==> src/rtl/fetch_unit.sv <==
// Instruction fetch stage: one word per cycle into a handshaked IR, with
// jumps resolved internally after the pipeline drains, and a sticky halt.
module fetch_unit #(
    parameter logic [15:0] RESET_PC = 16'h0000
) (
    input  logic        clk,
    input  logic        reset,
    output logic [15:0] imem_addr,
    input  logic [15:0] imem_data,
    output logic [15:0] ir,
    output logic [15:0] ir_pc,
    output logic        ir_valid,
    input  logic        ir_ready,
    input  logic        pipe_empty,
    output logic [2:0]  jmp_sel,
    input  logic        jmp_zero,
    output logic        halted
);

    typedef enum logic [1:0] {RUN, JWAIT, HALT} state_t;

    localparam logic [2:0] OP_JUMP = 3'b110;
    localparam logic [2:0] OP_HALT = 3'b011;

    state_t      state, state_n;
    logic [15:0] pc, pc_n;
    logic [15:0] ir_n, ir_pc_n;
    logic        ir_valid_n;
    logic [12:0] jword, jword_n;
    logic [15:0] jump_pc, jump_pc_n;
    logic        slot_free;
    logic [15:0] offset_ext;

    assign slot_free  = !ir_valid || ir_ready;
    assign offset_ext = {{6{jword[9]}}, jword[9:0]};

    // NOTE: every next-state variable takes its current value first, so no
    // path through the case below can leave one unassigned and infer a latch.
    always_comb begin
        state_n    = state;
        pc_n       = pc;
        ir_n       = ir;
        ir_pc_n    = ir_pc;
        ir_valid_n = ir_valid;
        jword_n    = jword;
        jump_pc_n  = jump_pc;

        case (state)
            RUN: begin
                if (slot_free) begin
                    if (imem_data[15:13] == OP_JUMP) begin
                        // Jumps never reach ir; a free slot with ir_ready=0 is already empty.
                        jword_n   = imem_data[12:0];
                        jump_pc_n = pc;
                        state_n   = JWAIT;
                        if (ir_ready) ir_valid_n = 1'b0;
                    end else begin
                        ir_n       = imem_data;
                        ir_pc_n    = pc;
                        ir_valid_n = 1'b1;
                        if (imem_data[15:13] == OP_HALT) state_n = HALT;
                        else                             pc_n    = pc + 16'd1;
                    end
                end
            end
            JWAIT: begin
                if (!ir_valid && pipe_empty) begin
                    pc_n    = jmp_zero ? (jump_pc + offset_ext) : (jump_pc + 16'd1);
                    state_n = RUN;
                end else if (ir_ready) begin
                    ir_valid_n = 1'b0;
                end
            end
            HALT: begin
                if (ir_ready) ir_valid_n = 1'b0;
            end
            default: state_n = RUN;
        endcase
    end

    // NOTE: sequential state uses non-blocking assignments so every register
    // samples the pre-edge values computed above.
    always_ff @(posedge clk) begin
        if (reset) begin
            state    <= RUN;
            pc       <= RESET_PC;
            ir       <= 16'h0000;
            ir_pc    <= 16'h0000;
            ir_valid <= 1'b0;
            jword    <= '0;
            jump_pc  <= 16'h0000;
        end else begin
            state    <= state_n;
            pc       <= pc_n;
            ir       <= ir_n;
            ir_pc    <= ir_pc_n;
            ir_valid <= ir_valid_n;
            jword    <= jword_n;
            jump_pc  <= jump_pc_n;
        end
    end

    assign imem_addr = pc;
    assign halted    = (state == HALT);
    assign jmp_sel   = (state == JWAIT) ? jword[12:10] : 3'b000;

endmodule

==> config.mk <==
export PLATFORM = asap7
export DESIGN_NAME = fetch_unit
export DESIGN_NICKNAME = d
export VERILOG_FILES = /design/src/rtl/fetch_unit.sv
export SDC_FILE = /design/constraint.sdc
export NUM_CORES = 1
export LEC_CHECK = 0
export CAP_MARGIN = 30
export CORE_MARGIN = 1.5
export CORE_UTILIZATION = 69
export CORNER = BC
export CTS_CLUSTER_DIAMETER = 5
export DETAILED_ROUTE_END_ITERATION = 10
export DONT_BUFFER_PORTS = 1
export PLACE_DENSITY = 0.88
export REMOVE_ABC_BUFFERS = 1
export SLEW_MARGIN = 20
export SYNTH_ARGS = -nofsm -noshare
export SYNTH_HDL_FRONTEND = slang
export SYNTH_SLANG_ARGS = --single-unit
export TNS_END_PERCENT = 30
==> constraint.sdc <==
# times in ps, capacitances in fF
create_clock -name clk -period 870 [get_ports clk]
set_input_delay 174 -clock clk [delete_from_list [all_inputs] [get_ports clk]]
set_output_delay 174 -clock clk [all_outputs]
set_load 1 [all_outputs]
Yosys cells after proc, flatten, opt, wreduce, memory -nomap -nowiden
Index checks and enable logic that the tools add are counted.
{ "word_totals": {"in_bits": 21, "out_inout_bits": 53, "register_bits": 80} }
{ "op_classes": {"eq_ne": 10, "reduce_logical": 11, "add_sub_neg": 3, "mux": 17, "bitwise": 2} }
{ "op_table": {"columns": ["op", "count"], "rows": [
  ["two-way mux 16 bit", 5],
  ["adder 16 x 1 -> 16 bit (second input constant)", 2],
  ["case mux 16 bit (2 select lines)", 1],
  ["adder 16 bit", 1],
  ["!= test 2 bit (second input constant)", 5],
  ["AND reduction 3 bit", 3],
  ["two-way mux 2 bit", 4],
  ["case mux 2 bit (3 select lines)", 1],
  ["AND reduction 5 bit", 1],
  ["two-way mux 1 bit", 4],
  ["AND reduction 4 bit", 1],
  ["== test 3 x 2 -> 1 bit (second input constant)", 1],
  ["== test 3 bit (second input constant)", 1],
  ["two-way mux 3 bit", 1],
  ["!= test 3 bit (second input constant)", 1],
  ["case mux 1 bit (3 select lines)", 1],
  ["nonzero test 3 bit", 1],
  ["== test 2 x 1 -> 1 bit (second input constant)", 1],
  ["== test 2 bit (second input constant)", 1],
  ["logical NOT 2 bit", 1],
  ["inverter 1 bit", 2],
  ["nonzero test 2 bit", 1],
  ["logical AND 1 bit", 1],
  ["logical NOT 1 bit", 1],
  ["logical OR 1 bit", 1]
]} }

Depth between registers and ports, before layout
Gate-level depths: netlist of run 1.
{ "logic_depth": {"depth_word": 5, "depth_mapped": 11} }

Worst setup path before layout of run 1
No wires, ideal clock.
{ "synth_timing": {"path_kind": "input-to-reg", "start": "in jmp_zero", "end": "reg pc[10], in the netlist imem_addr[10]", "path_buffers": 2, "cell_stages": 11, "required_time_ps": 854.8, "t_arrival_ps": 400.9, "slack_ps": 453.9, "cell_sequence": "BUFx3 BUFx2 NAND2x1 FAx1 OA21x2 OA211x2 OA211x2 OA21x2 OA22x2 XNOR2x2 OA211x2"} }
{ "synth_via": {"elab_chain_len": 3} }
{ "synth_rtl": {"columns": ["item", "line", "source"], "rows": [
  ["start, declared", "16", "input logic jmp_zero,"],
  ["two-way mux 16 bit", "68", "pc_n = jmp_zero ? (jump_pc + offset_ext) : (jump_pc + 16'd1);"],
  ["two-way mux 16 bit", "67", "if (!ir_valid && pipe_empty) begin"],
  ["case mux 16 bit (2 select lines)", "48", "case (state)"],
  ["end signal, assigned", "94", "pc <= pc_n;"],
  ["end, declared", "26", "logic [15:0] pc, pc_n;"]
]} }
Every way passes these cells. The select of a mux whose other input is x is not followed.
A chain may end at the register's enable or synchronous reset.

Final worst setup path of run 1
{ "layout_timing": {"start": "reg state[0]", "end": "out jmp_sel[1]"} }
{ "layout_via": {"elab_chain_len": 2} }
{ "layout_rtl": {"columns": ["item", "line", "source"], "rows": [
  ["start, declared", "25", "state_t state, state_n;"],
  ["start signal, assigned", "93", "state <= state_n;"],
  ["== test 2 x 1 -> 1 bit", "105", "assign jmp_sel = (state == JWAIT) ? jword[12:10] : 3'b000;"],
  ["two-way mux 3 bit", "105", null],
  ["end, declared", "15", "output logic [2:0] jmp_sel,"]
]} }
Every way passes these cells.

==> results of run 1 <==
## cell families (layout without fill, tap and decap cells)
logic type / Yosys count / count (layout) / synth area share (%)
compound gates: 185 / 185 / 28.99
xor+xnor: 27 / 27 / 5.975
fa+ha+maj: 5 / 5 / 1.006
buf+inv: 127 / 101 / 9.918
flops: 80 / 80 / 32.19
simple gates: 173 / 173 / 21.93
## cells in the final DEF (no fill, tap or decap), types with 3 or more instances in the layout
master and count:
OA22x2 3, XNOR2x2 22, DFFHQNx1 80, AND4x1 7, AND3x1 19, AO21x1 41, NAND2x1 61, NOR2x1 24
OR3x1 17, AOI211x1 3, OR2x2 3, OA211x2 70, AOI21x1 7, OR4x1 9, AO32x1 5, OA21x2 28
OR4x2 3, MAJx2 4, AO221x1 4, INVx1 81, AND2x2 18, XOR2x2 5, BUFx2 10, AO22x1 3
OAI21x1 11, BUFx12 3
## worst max path at each step
stage	endpoint	cells past startpoint	from
4_1_cts	jmp_sel[2]	3	state[0]
6_report	jmp_sel[1]	3	state[0]
5_1_grt	jmp_sel[2]	3	state[0]
2_1_floorplan	ir[13]	5	imem_data[13]
3_5_place_dp	ir_pc[5]	4	imem_data[13]
3_3_place_gp	jword[5]	4	ir_ready
## worst max-delay path, cell delays in order, from the launching register on
cell	delay (ps)
DFFHQNx1	58
INVx1	25
NAND2x1	88
NOR2x1	25
## layer usage
layer | GRT usage (%) | wire [um] | up-vias
M6 | 0 | 0 | 0
M2 | 20.85 | 483 | 2815
M7 | 0 | 0 | -
M4 | 3.344 | 181 | 65
M1 | - | - | 1996
M3 | 19.09 | 677 | 382
M5 | 2.771 | 51 | 0
## state kept, by name (all words and copies together) (netlist names)
register and flops:
jword 13, jump_pc 16, ir 16, imem_addr 16, ir_pc 16, state 2
ir_valid 1
## metrics by stage
step | hold WS, ps | instance area (sq um) | instances
floorplan | 41.48 | 68.89 | 552
global placement | 43.17 | 71.15 | 627
detailed placement | 44.65 | 71.50 | 629
CTS | 46.01 | 73.88 | 645
global route | 48.64 | 73.88 | 645
finish | 46.21 | 73.88 | 645
## cell type report
type                            instances  area share [%]
Clock buffer                           15           3.118
Clock inverter                          1         0.09868
Inverter                               82           4.875
Multi-Input combinational cell        390           56.82
Sequential cell                        80           31.58
Tap cell                               74           2.921
Timing Repair Buffer                    3          0.5921
## where the power goes
part	internal, mW	total [mW]	switching (mW)
logic	0.0408	0.0821	0.0413
clock network	0.0698	0.120	0.0501
registers	0.157	0.170	0.0129
==> results.toml, run 1 <==
[routing]
drt_iter0_drc = 111
drc = 0
num_vias = 5258
routed_wl_um = 1394
wire_per_inst_um = 2.161
routed_via_density = 8.152
first_pass_iters = 4
ant_nets = 0

[cts]
cts_buffers = 9
root_buffer = "BUFx2"
clockBufferDepth = 2
holdBufCountCts = 0
postCtsSetupBuffers = 0
cts_resized = 0
clkSinkCount = 80
cts_tree = "built"
ctsHtreeMaxLevel = 3
path_clk_slew_ps = 31
insertion_delay_ps = 49

[placement]
gp_congestion = 0.5659
dp_hpwl_um = 990.8
place_ws_ps = 452.7
port_buffers = 0

[floorplan]
die-area_sq_um = 175.5
initial_core_util_pct = 71.09
ios = 74
fp.dieW_um = 13.25
rows = 37
core_area_sq_um = 102.0
chipHeight_um = 13.25

[yosys]
ys_types = 46
syn_avg_cell_area_sq_um = 0.1214
synth_ff_type = "DFFHQNx1"
synth_top_area_share_pct = 32.19
ys_top_cells_by_count = "INVx1, DFFHQNx1, OA211x2, NAND2x1, AO21x1"
synth-seq-cells = 80
yosysMostFrequentCell = "INVx1"
synth.largest_area_cell = "DFFHQNx1"
synthCells = 597
synth_seq_area_share_pct = 32.19
async_flop_share_pct = 0
synthTopCellsByArea = "DFFHQNx1, OA211x2, NAND2x1"
syn-cell-area_sq_um = 72.48
yosys_warnings = 1

[sta]
period_needed_ps = 425.7
fin_crit_sh_pct = 48.94
slew_viol_final = 0
setup_ws_ps = 444.3
hold_violations = 0
skew_ps = 4.642
setup_viol_count_final = 0
final.setup.tns_ps = 0
fmax_ghz = 2.349
relSlewSlack_pct = 14.60
tightest_slew_ps = 273.3
rsz0062_at_grt = "false"

[global_routing]
grt_max_degree = 63
grt_pass1_vias = 4718
overflow = 0
grtUsageTotal_pct = 9.462
grt_pass1_wl_um = 2237

[hold_path]
hp-class = "flop to flop"
whs_path_depth = 1
hp-start = "imem_addr[3]"
min_to = "imem_addr[3]"

[final_layout]
area_delta_synth_final_pct = 1.932
antenna_cells = 0
final_core_util_pct = 72.46
seqCellArea_sq_um = 23.33
nets = 588
multi_input_area_sq_um = 41.98
drive_above_1_share_pct = 33.10
fillCellCount = 501

[setup_path]
cp-start-kind = "flop"
r2r_start = "state[0]"
cp_max_fo = 27
r2r_end = "imem_addr[6]"
regToRegSetupSlack_ps = 589
reg2regPathDepth = 7
required_ps = 696
path_class = "flop to output port"
endpoint_kind = "output port"
cp.arrival_ps = 252

[power_and_ir_drop]
p_total_mw = 0.3716
peakVddDrop_mv = 2.226
leakagePower_nw = 49.83
pwr_density_cell_nw_per_um2 = 5030

[run_status]
status = "finished, final reports clean"

[job]
cap_violations = 0
No activity file was read; power rests on OpenSTA's default activity.
==> inputs of run 2 (changes only) <==
--- a/config.mk
+++ b/config.mk
@@ -7,12 +7,12 @@
 export LEC_CHECK = 0
 export CAP_MARGIN = 30
 export CORE_MARGIN = 1.5
-export CORE_UTILIZATION = 69
+export CORE_UTILIZATION = 64
 export CORNER = BC
 export CTS_CLUSTER_DIAMETER = 5
 export DETAILED_ROUTE_END_ITERATION = 10
 export DONT_BUFFER_PORTS = 1
-export PLACE_DENSITY = 0.88
+export PLACE_DENSITY = 0.82
 export REMOVE_ABC_BUFFERS = 1
 export SLEW_MARGIN = 20
 export SYNTH_ARGS = -nofsm -noshare
==> constraint.sdc (replaced) <==
# times in ps, capacitances in fF
create_clock -name clk -period 410 [get_ports clk]
set_input_delay 82 -clock clk [delete_from_list [all_inputs] [get_ports clk]]
set_output_delay 82 -clock clk [all_outputs]
set_load 1 [all_outputs]
==> run 2 against run 1 <==
  * First-iteration DRC count grew 89%
  * Worst setup slack lost 340 ps
  * Via count shrank 1.4%
  * Clock-buffer cell count shrank 2
  * Critical path type unchanged
==> results.toml, run 2 (synthesis results as in run 1) <==
[routing]
wire_per_inst_um = 2.128
first_pass_iters = 4
drt_iter0_drc = 210
num_vias = 5185
ant_nets = 0
routed_via_density = 7.977
drc = 0
routed_wl_um = 1383

[sta]
final.setup.tns_ps = 0
rsz0062_at_grt = "false"
period_needed_ps = 309.1
tightest_slew_ps = 137.2
fmax_ghz = 3.235
slew_viol_final = 0
hold_violations = 0
skew_ps = 4.452
relSlewSlack_pct = 57.12
setup_viol_count_final = 0
fin_crit_sh_pct = 75.39

[cts]
clkSinkCount = 80
holdBufCountCts = 0
cts_resized = 0
ctsHtreeMaxLevel = 3
insertion_delay_ps = 50
clockBufferDepth = 2
root_buffer = "BUFx2"
cts_tree = "built"
postCtsSetupBuffers = 0
cts_buffers = 9
path_clk_slew_ps = 30

[placement]
gp_congestion = 0.5664
dp_hpwl_um = 993.1
port_buffers = 0

[final_layout]
drive_above_1_share_pct = 33.45
antenna_cells = 0
final_common_cell = "INVx1"
area_delta_synth_final_pct = 1.328
nets = 591
final_cell_mix = "INVx1, DFFHQNx1, OA211x2"

[global_routing]
grt_pass1_vias = 4606
grt_max_degree = 50
grtUsageTotal_pct = 9.136
grt_pass1_wl_um = 2180
overflow = 0

[setup_path]
endpoint_kind = "output port"
critPathMaxStageDelay_ps = 66
cp-start-kind = "flop"
reg2regPathDepth = 7
crit_slowest_cell = "NAND2x1"
r2r_start = "imem_addr[0]"
cp.arrival_ps = 227
cp_max_fo = 19
required_ps = 328
regToRegSetupSlack_ps = 136
path_class = "flop to output port"
r2r_end = "imem_addr[15]"
crit_chain = "INVx1, NAND2x1, NOR2x1"

[floorplan]
ios = 74
core_area_sq_um = 108.6
initial_core_util_pct = 66.74
fp.dieW_um = 13.64
rows = 38
chipHeight_um = 13.64
die-area_sq_um = 186.1

[job]
cap_violations = 0

[power_and_ir_drop]
peakVddDrop_mv = 6.116
pwr_density_cell_nw_per_um2 = 9839
leakagePower_nw = 49.06
p_total_mw = 0.7226

[hold_path]
min_to = "imem_addr[11]"
hp-start = "reset"
hp-class = "primary input to flop"
whs_path_depth = 1

[run_status]
status = "finished, final reports clean"
-- run 2: changes by cell type in the layout (fill, tap and decap cells not counted) --
cell and change:
INVx3 +1, INVx5 +1, BUFx24 -2, BUFx3 +3, BUFx6f +1, BUFx10 -1
-- run 2: critical path: cells and delay by family, from the launching register on --
family	cells	cell delay, ps
flip-flops	1	58
AND/OR/NAND/NOR	2	88
buffers and inverters	1	26
-- run 2: cell type report --
cell class,instances,area [sq um]
clock buffer,13,1.429
sequential,80,23.33
timing repair buffer,6,0.6415
clock inverter,3,0.2479
inverter,82,3.601
multi-input combinational,390,41.98
fill,560,35.15
tap,76,2.216
-- run 2: where the power goes --
group	total [mW]	switching, mW	internal, mW
logic	0.170	0.0879	0.0818
clock network	0.193	0.106	0.0868
registers	0.360	0.0275	0.333
-- run 2: through the flow --
stage	hold WS [ps]	utilization, %	cells	worst slack [ps]	area [sq um]
global route	19.68	67.63	650	90.73	73.44
global placement	43.12	66.08	634	112.2	71.76
CTS	21.42	67.63	650	100.4	73.44
detailed placement	43.84	66.08	634	107.4	71.76
finish	25.27	67.63	650	100.9	73.44
floorplan	41.48	-	552	53.69	68.89
-- run 2: how the worst max path moves through the flow --
| stage | from | end | slack, ps |
|---|---|---|---|
| 2_1_floorplan | imem_data[13] | ir[13] | 54 |
| 5_1_grt | state[0] | jmp_sel[1] | 91 |
| 3_3_place_gp | jmp_zero | imem_addr[6] | 112 |
| 3_5_place_dp | jmp_zero | imem_addr[6] | 107 |
| 4_1_cts | state[0] | jmp_sel[2] | 100 |
| 6_report | state[0] | jmp_sel[0] | 101 |
-- run 2: metal layers --
layer  routed length (um)  track usage (%)  share of wire [%]  vias to the layer above
M1                      -                -                  -                     2002
M2                    521            20.59                 38                     2773
M3                    630            17.33                 46                      360
M4                    173            3.898                 13                       46
M5                     51            2.891                3.7                        4
M6                      6                0               0.43                        0
M7                      0                0                  0                        -
==> inputs of run 3 (changes only) <==
==> constraint.sdc (replaced) <==
# times in ps, capacitances in fF
create_clock -name clk -period 300 [get_ports clk]
set_input_delay 60 -clock clk [delete_from_list [all_inputs] [get_ports clk]]
set_output_delay 60 -clock clk [all_outputs]
set_load 1 [all_outputs]
==> run 3 against run 2 <==
  * Register-to-register slack got worse by 110 ps
  * Cell count rose by 0.92%
  * First-iteration DRC count decreased by 25%
  * Clock power up 9.8%
  * Flip-flop and latch count unchanged
  * Non-clock buffer count up 6
  * Worst hold slack worse by 20 ps
  * Via count increased by 1.4%
  * Total power rose by 30%
  * Worst setup slack got worse by 79 ps
  * Clock-buffer cell count shrank 4
  * Cell area about the same
  * Critical path type unchanged
==> results.toml, run 3 (synthesis results as in run 1) <==
[global_routing]
grt_pass1_vias = 4707
grt_pass1_wl_um = 2276
grtUsageTotal_pct = 9.426
grt_max_degree = 32
overflow = 0

[sta]
tightest_slew_ps = 104.8
rsz0062_at_grt = "false"
fin_crit_sh_pct = 92.61
period_needed_ps = 277.8
relSlewSlack_pct = 67.25
setup_viol_count_final = 0
skew_ps = 4.555
fmax_ghz = 3.599
slew_viol_final = 0
hold_violations = 0

[setup_path]
r2r_start = "imem_addr[0]"
r2r_end = "imem_addr[15]"
crit_chain = "INVx1, NAND2x1, BUFx3, NOR2x1"
required_ps = 240
regToRegSetupSlack_ps = 29
cp_max_fo = 12
path_class = "flop to output port"
cp.arrival_ps = 218
endpoint_kind = "output port"
cp-start-kind = "flop"
critPathMaxStageDelay_ps = 58
reg2regPathDepth = 7
crit_slowest_cell = "DFFHQNx1"

[hold_path]
min_to = "state[1]"
hp-class = "primary input to flop"
hp-start = "reset"
whs_path_depth = 1

[cts]
cts_buffers = 9
cts_resized = 0
root_buffer = "BUFx2"
ctsHtreeMaxLevel = 3
clockBufferDepth = 2
path_clk_slew_ps = 30
clkSinkCount = 80
cts_tree = "built"
insertion_delay_ps = 50

[placement]
place_area_sq_um = 72.20
dp_cells = 639
port_buffers = 0
dp_hpwl_um = 1040
gp_congestion = 0.5565

[final_layout]
drive_above_1_share_pct = 34.14
fillCellCount = 594
antenna_cells = 0
final_area_sq_um = 73.50
finalNonFillerCells = 656
area_delta_synth_final_pct = 1.408
final_common_cell = "INVx1"
final_cell_mix = "INVx1, DFFHQNx1, OA211x2"
nets = 597

[power_and_ir_drop]
p_seq_share_pct = 52.4
peakVddDrop_mv = 4.781
leakagePower_nw = 49.00
internal_power_mw = 0.6238
p_switching_mw = 0.3157
swShare_pct = 33.60
clkPwrFrac_pct = 22.6
combPwrFrac_pct = 25.0
pwr_density_cell_nw_per_um2 = 12780

[floorplan]
rows = 38
ios = 74
core_area_sq_um = 108.6
initial_core_util_pct = 66.74
fp.dieW_um = 13.64
die-area_sq_um = 186.1
chipHeight_um = 13.64

[job]
cap_violations = 0

[routing]
routed_via_density = 8.011
num_vias = 5255
first_pass_iters = 3
drc = 0
drt_iter0_drc = 157
ant_nets = 0
routed_wl_um = 1424
wire_per_inst_um = 2.171

[run_status]
status = "finished, final reports clean"
==> run 3: cell count changes in the layout (fill, tap and decap cells not counted), sizes merged <==
cell	change
BUF	+2
INV	+4
==> run 3: worst max path at each step <==
stage / start / to / slack [ps] / cells after the start
floorplan: imem_data[13] / ir[13] / -34 / 5
global route: state[0] / jmp_sel[0] / 13 / 4
global placement: jmp_zero / imem_addr[10] / 23 / 10
finish: state[0] / jmp_sel[1] / 22 / 4
detailed placement: jmp_zero / imem_addr[6] / 19 / 10
CTS: state[0] / jmp_sel[1] / 23 / 4
==> run 3: worst max-delay path, delay by kind of cell, from the launching register on <==
family                 cells  cell delay [ps]
buffers and inverters      2               59
flip-flops                 1               58
AND/OR/NAND/NOR            2               48
==> run 3: metal layers <==
layer	vias up	track usage [%]	routed length [um]
M6	0	0	0
M3	368	18.85	673
M1	2014	-	-
M5	0	2.335	43
M4	46	3.162	179
M7	-	0	0
M2	2827	21.46	528
==> run 3: power groups by stage <==
| stage | clock (mW) | combinational [mW] | sequential [mW] |
|---|---|---|---|
| after floorplan | 0 | 0.217 | 0.504 |
| after global placement | 0 | 0.232 | 0.507 |
| after detailed placement | 0 | 0.234 | 0.507 |
| after CTS | 0.214 | 0.235 | 0.492 |
| after global routing | 0.227 | 0.247 | 0.495 |
| final | 0.212 | 0.235 | 0.492 |
==> run 3: cell type report <==
| cell class | count | area, sq um | area share (%) |
|---|---|---|---|
| Clock buffer | 9 | 0.6561 | 0.8927 |
| Clock inverter | 7 | 0.5686 | 0.7737 |
| Inverter | 82 | 3.601 | 4.900 |
| Multi-Input combinational cell | 390 | 41.98 | 57.11 |
| Sequential cell | 80 | 23.33 | 31.74 |
| Tap cell | 76 | 2.216 | 3.015 |
| Timing Repair Buffer | 12 | 1.152 | 1.567 |
==> run 3: stage by stage <==
stage | total power [mW] | setup TNS (ps) | hold WS, ps | utilization [%] | setup slack (ps)
after global placement | 0.7384 | 0 | 42.96 | 66.49 | 22.70
after global routing | 0.9686 | 0 | 0.8004 | 67.68 | 12.91
after floorplan | 0.7206 | -888.2 | 41.48 | - | -34.31
after detailed placement | 0.7411 | 0 | 43.58 | 66.49 | 18.51
final | 0.9395 | 0 | 4.775 | 67.68 | 22.18
after CTS | 0.9413 | 0 | 1.782 | 67.62 | 23.05
==> run 3: timing repair <==
item                                   4_1_cts  5_1_grt
setup buffers                                0        0
endpoints found under the hold margin        0        3
hold buffers                                 0        1
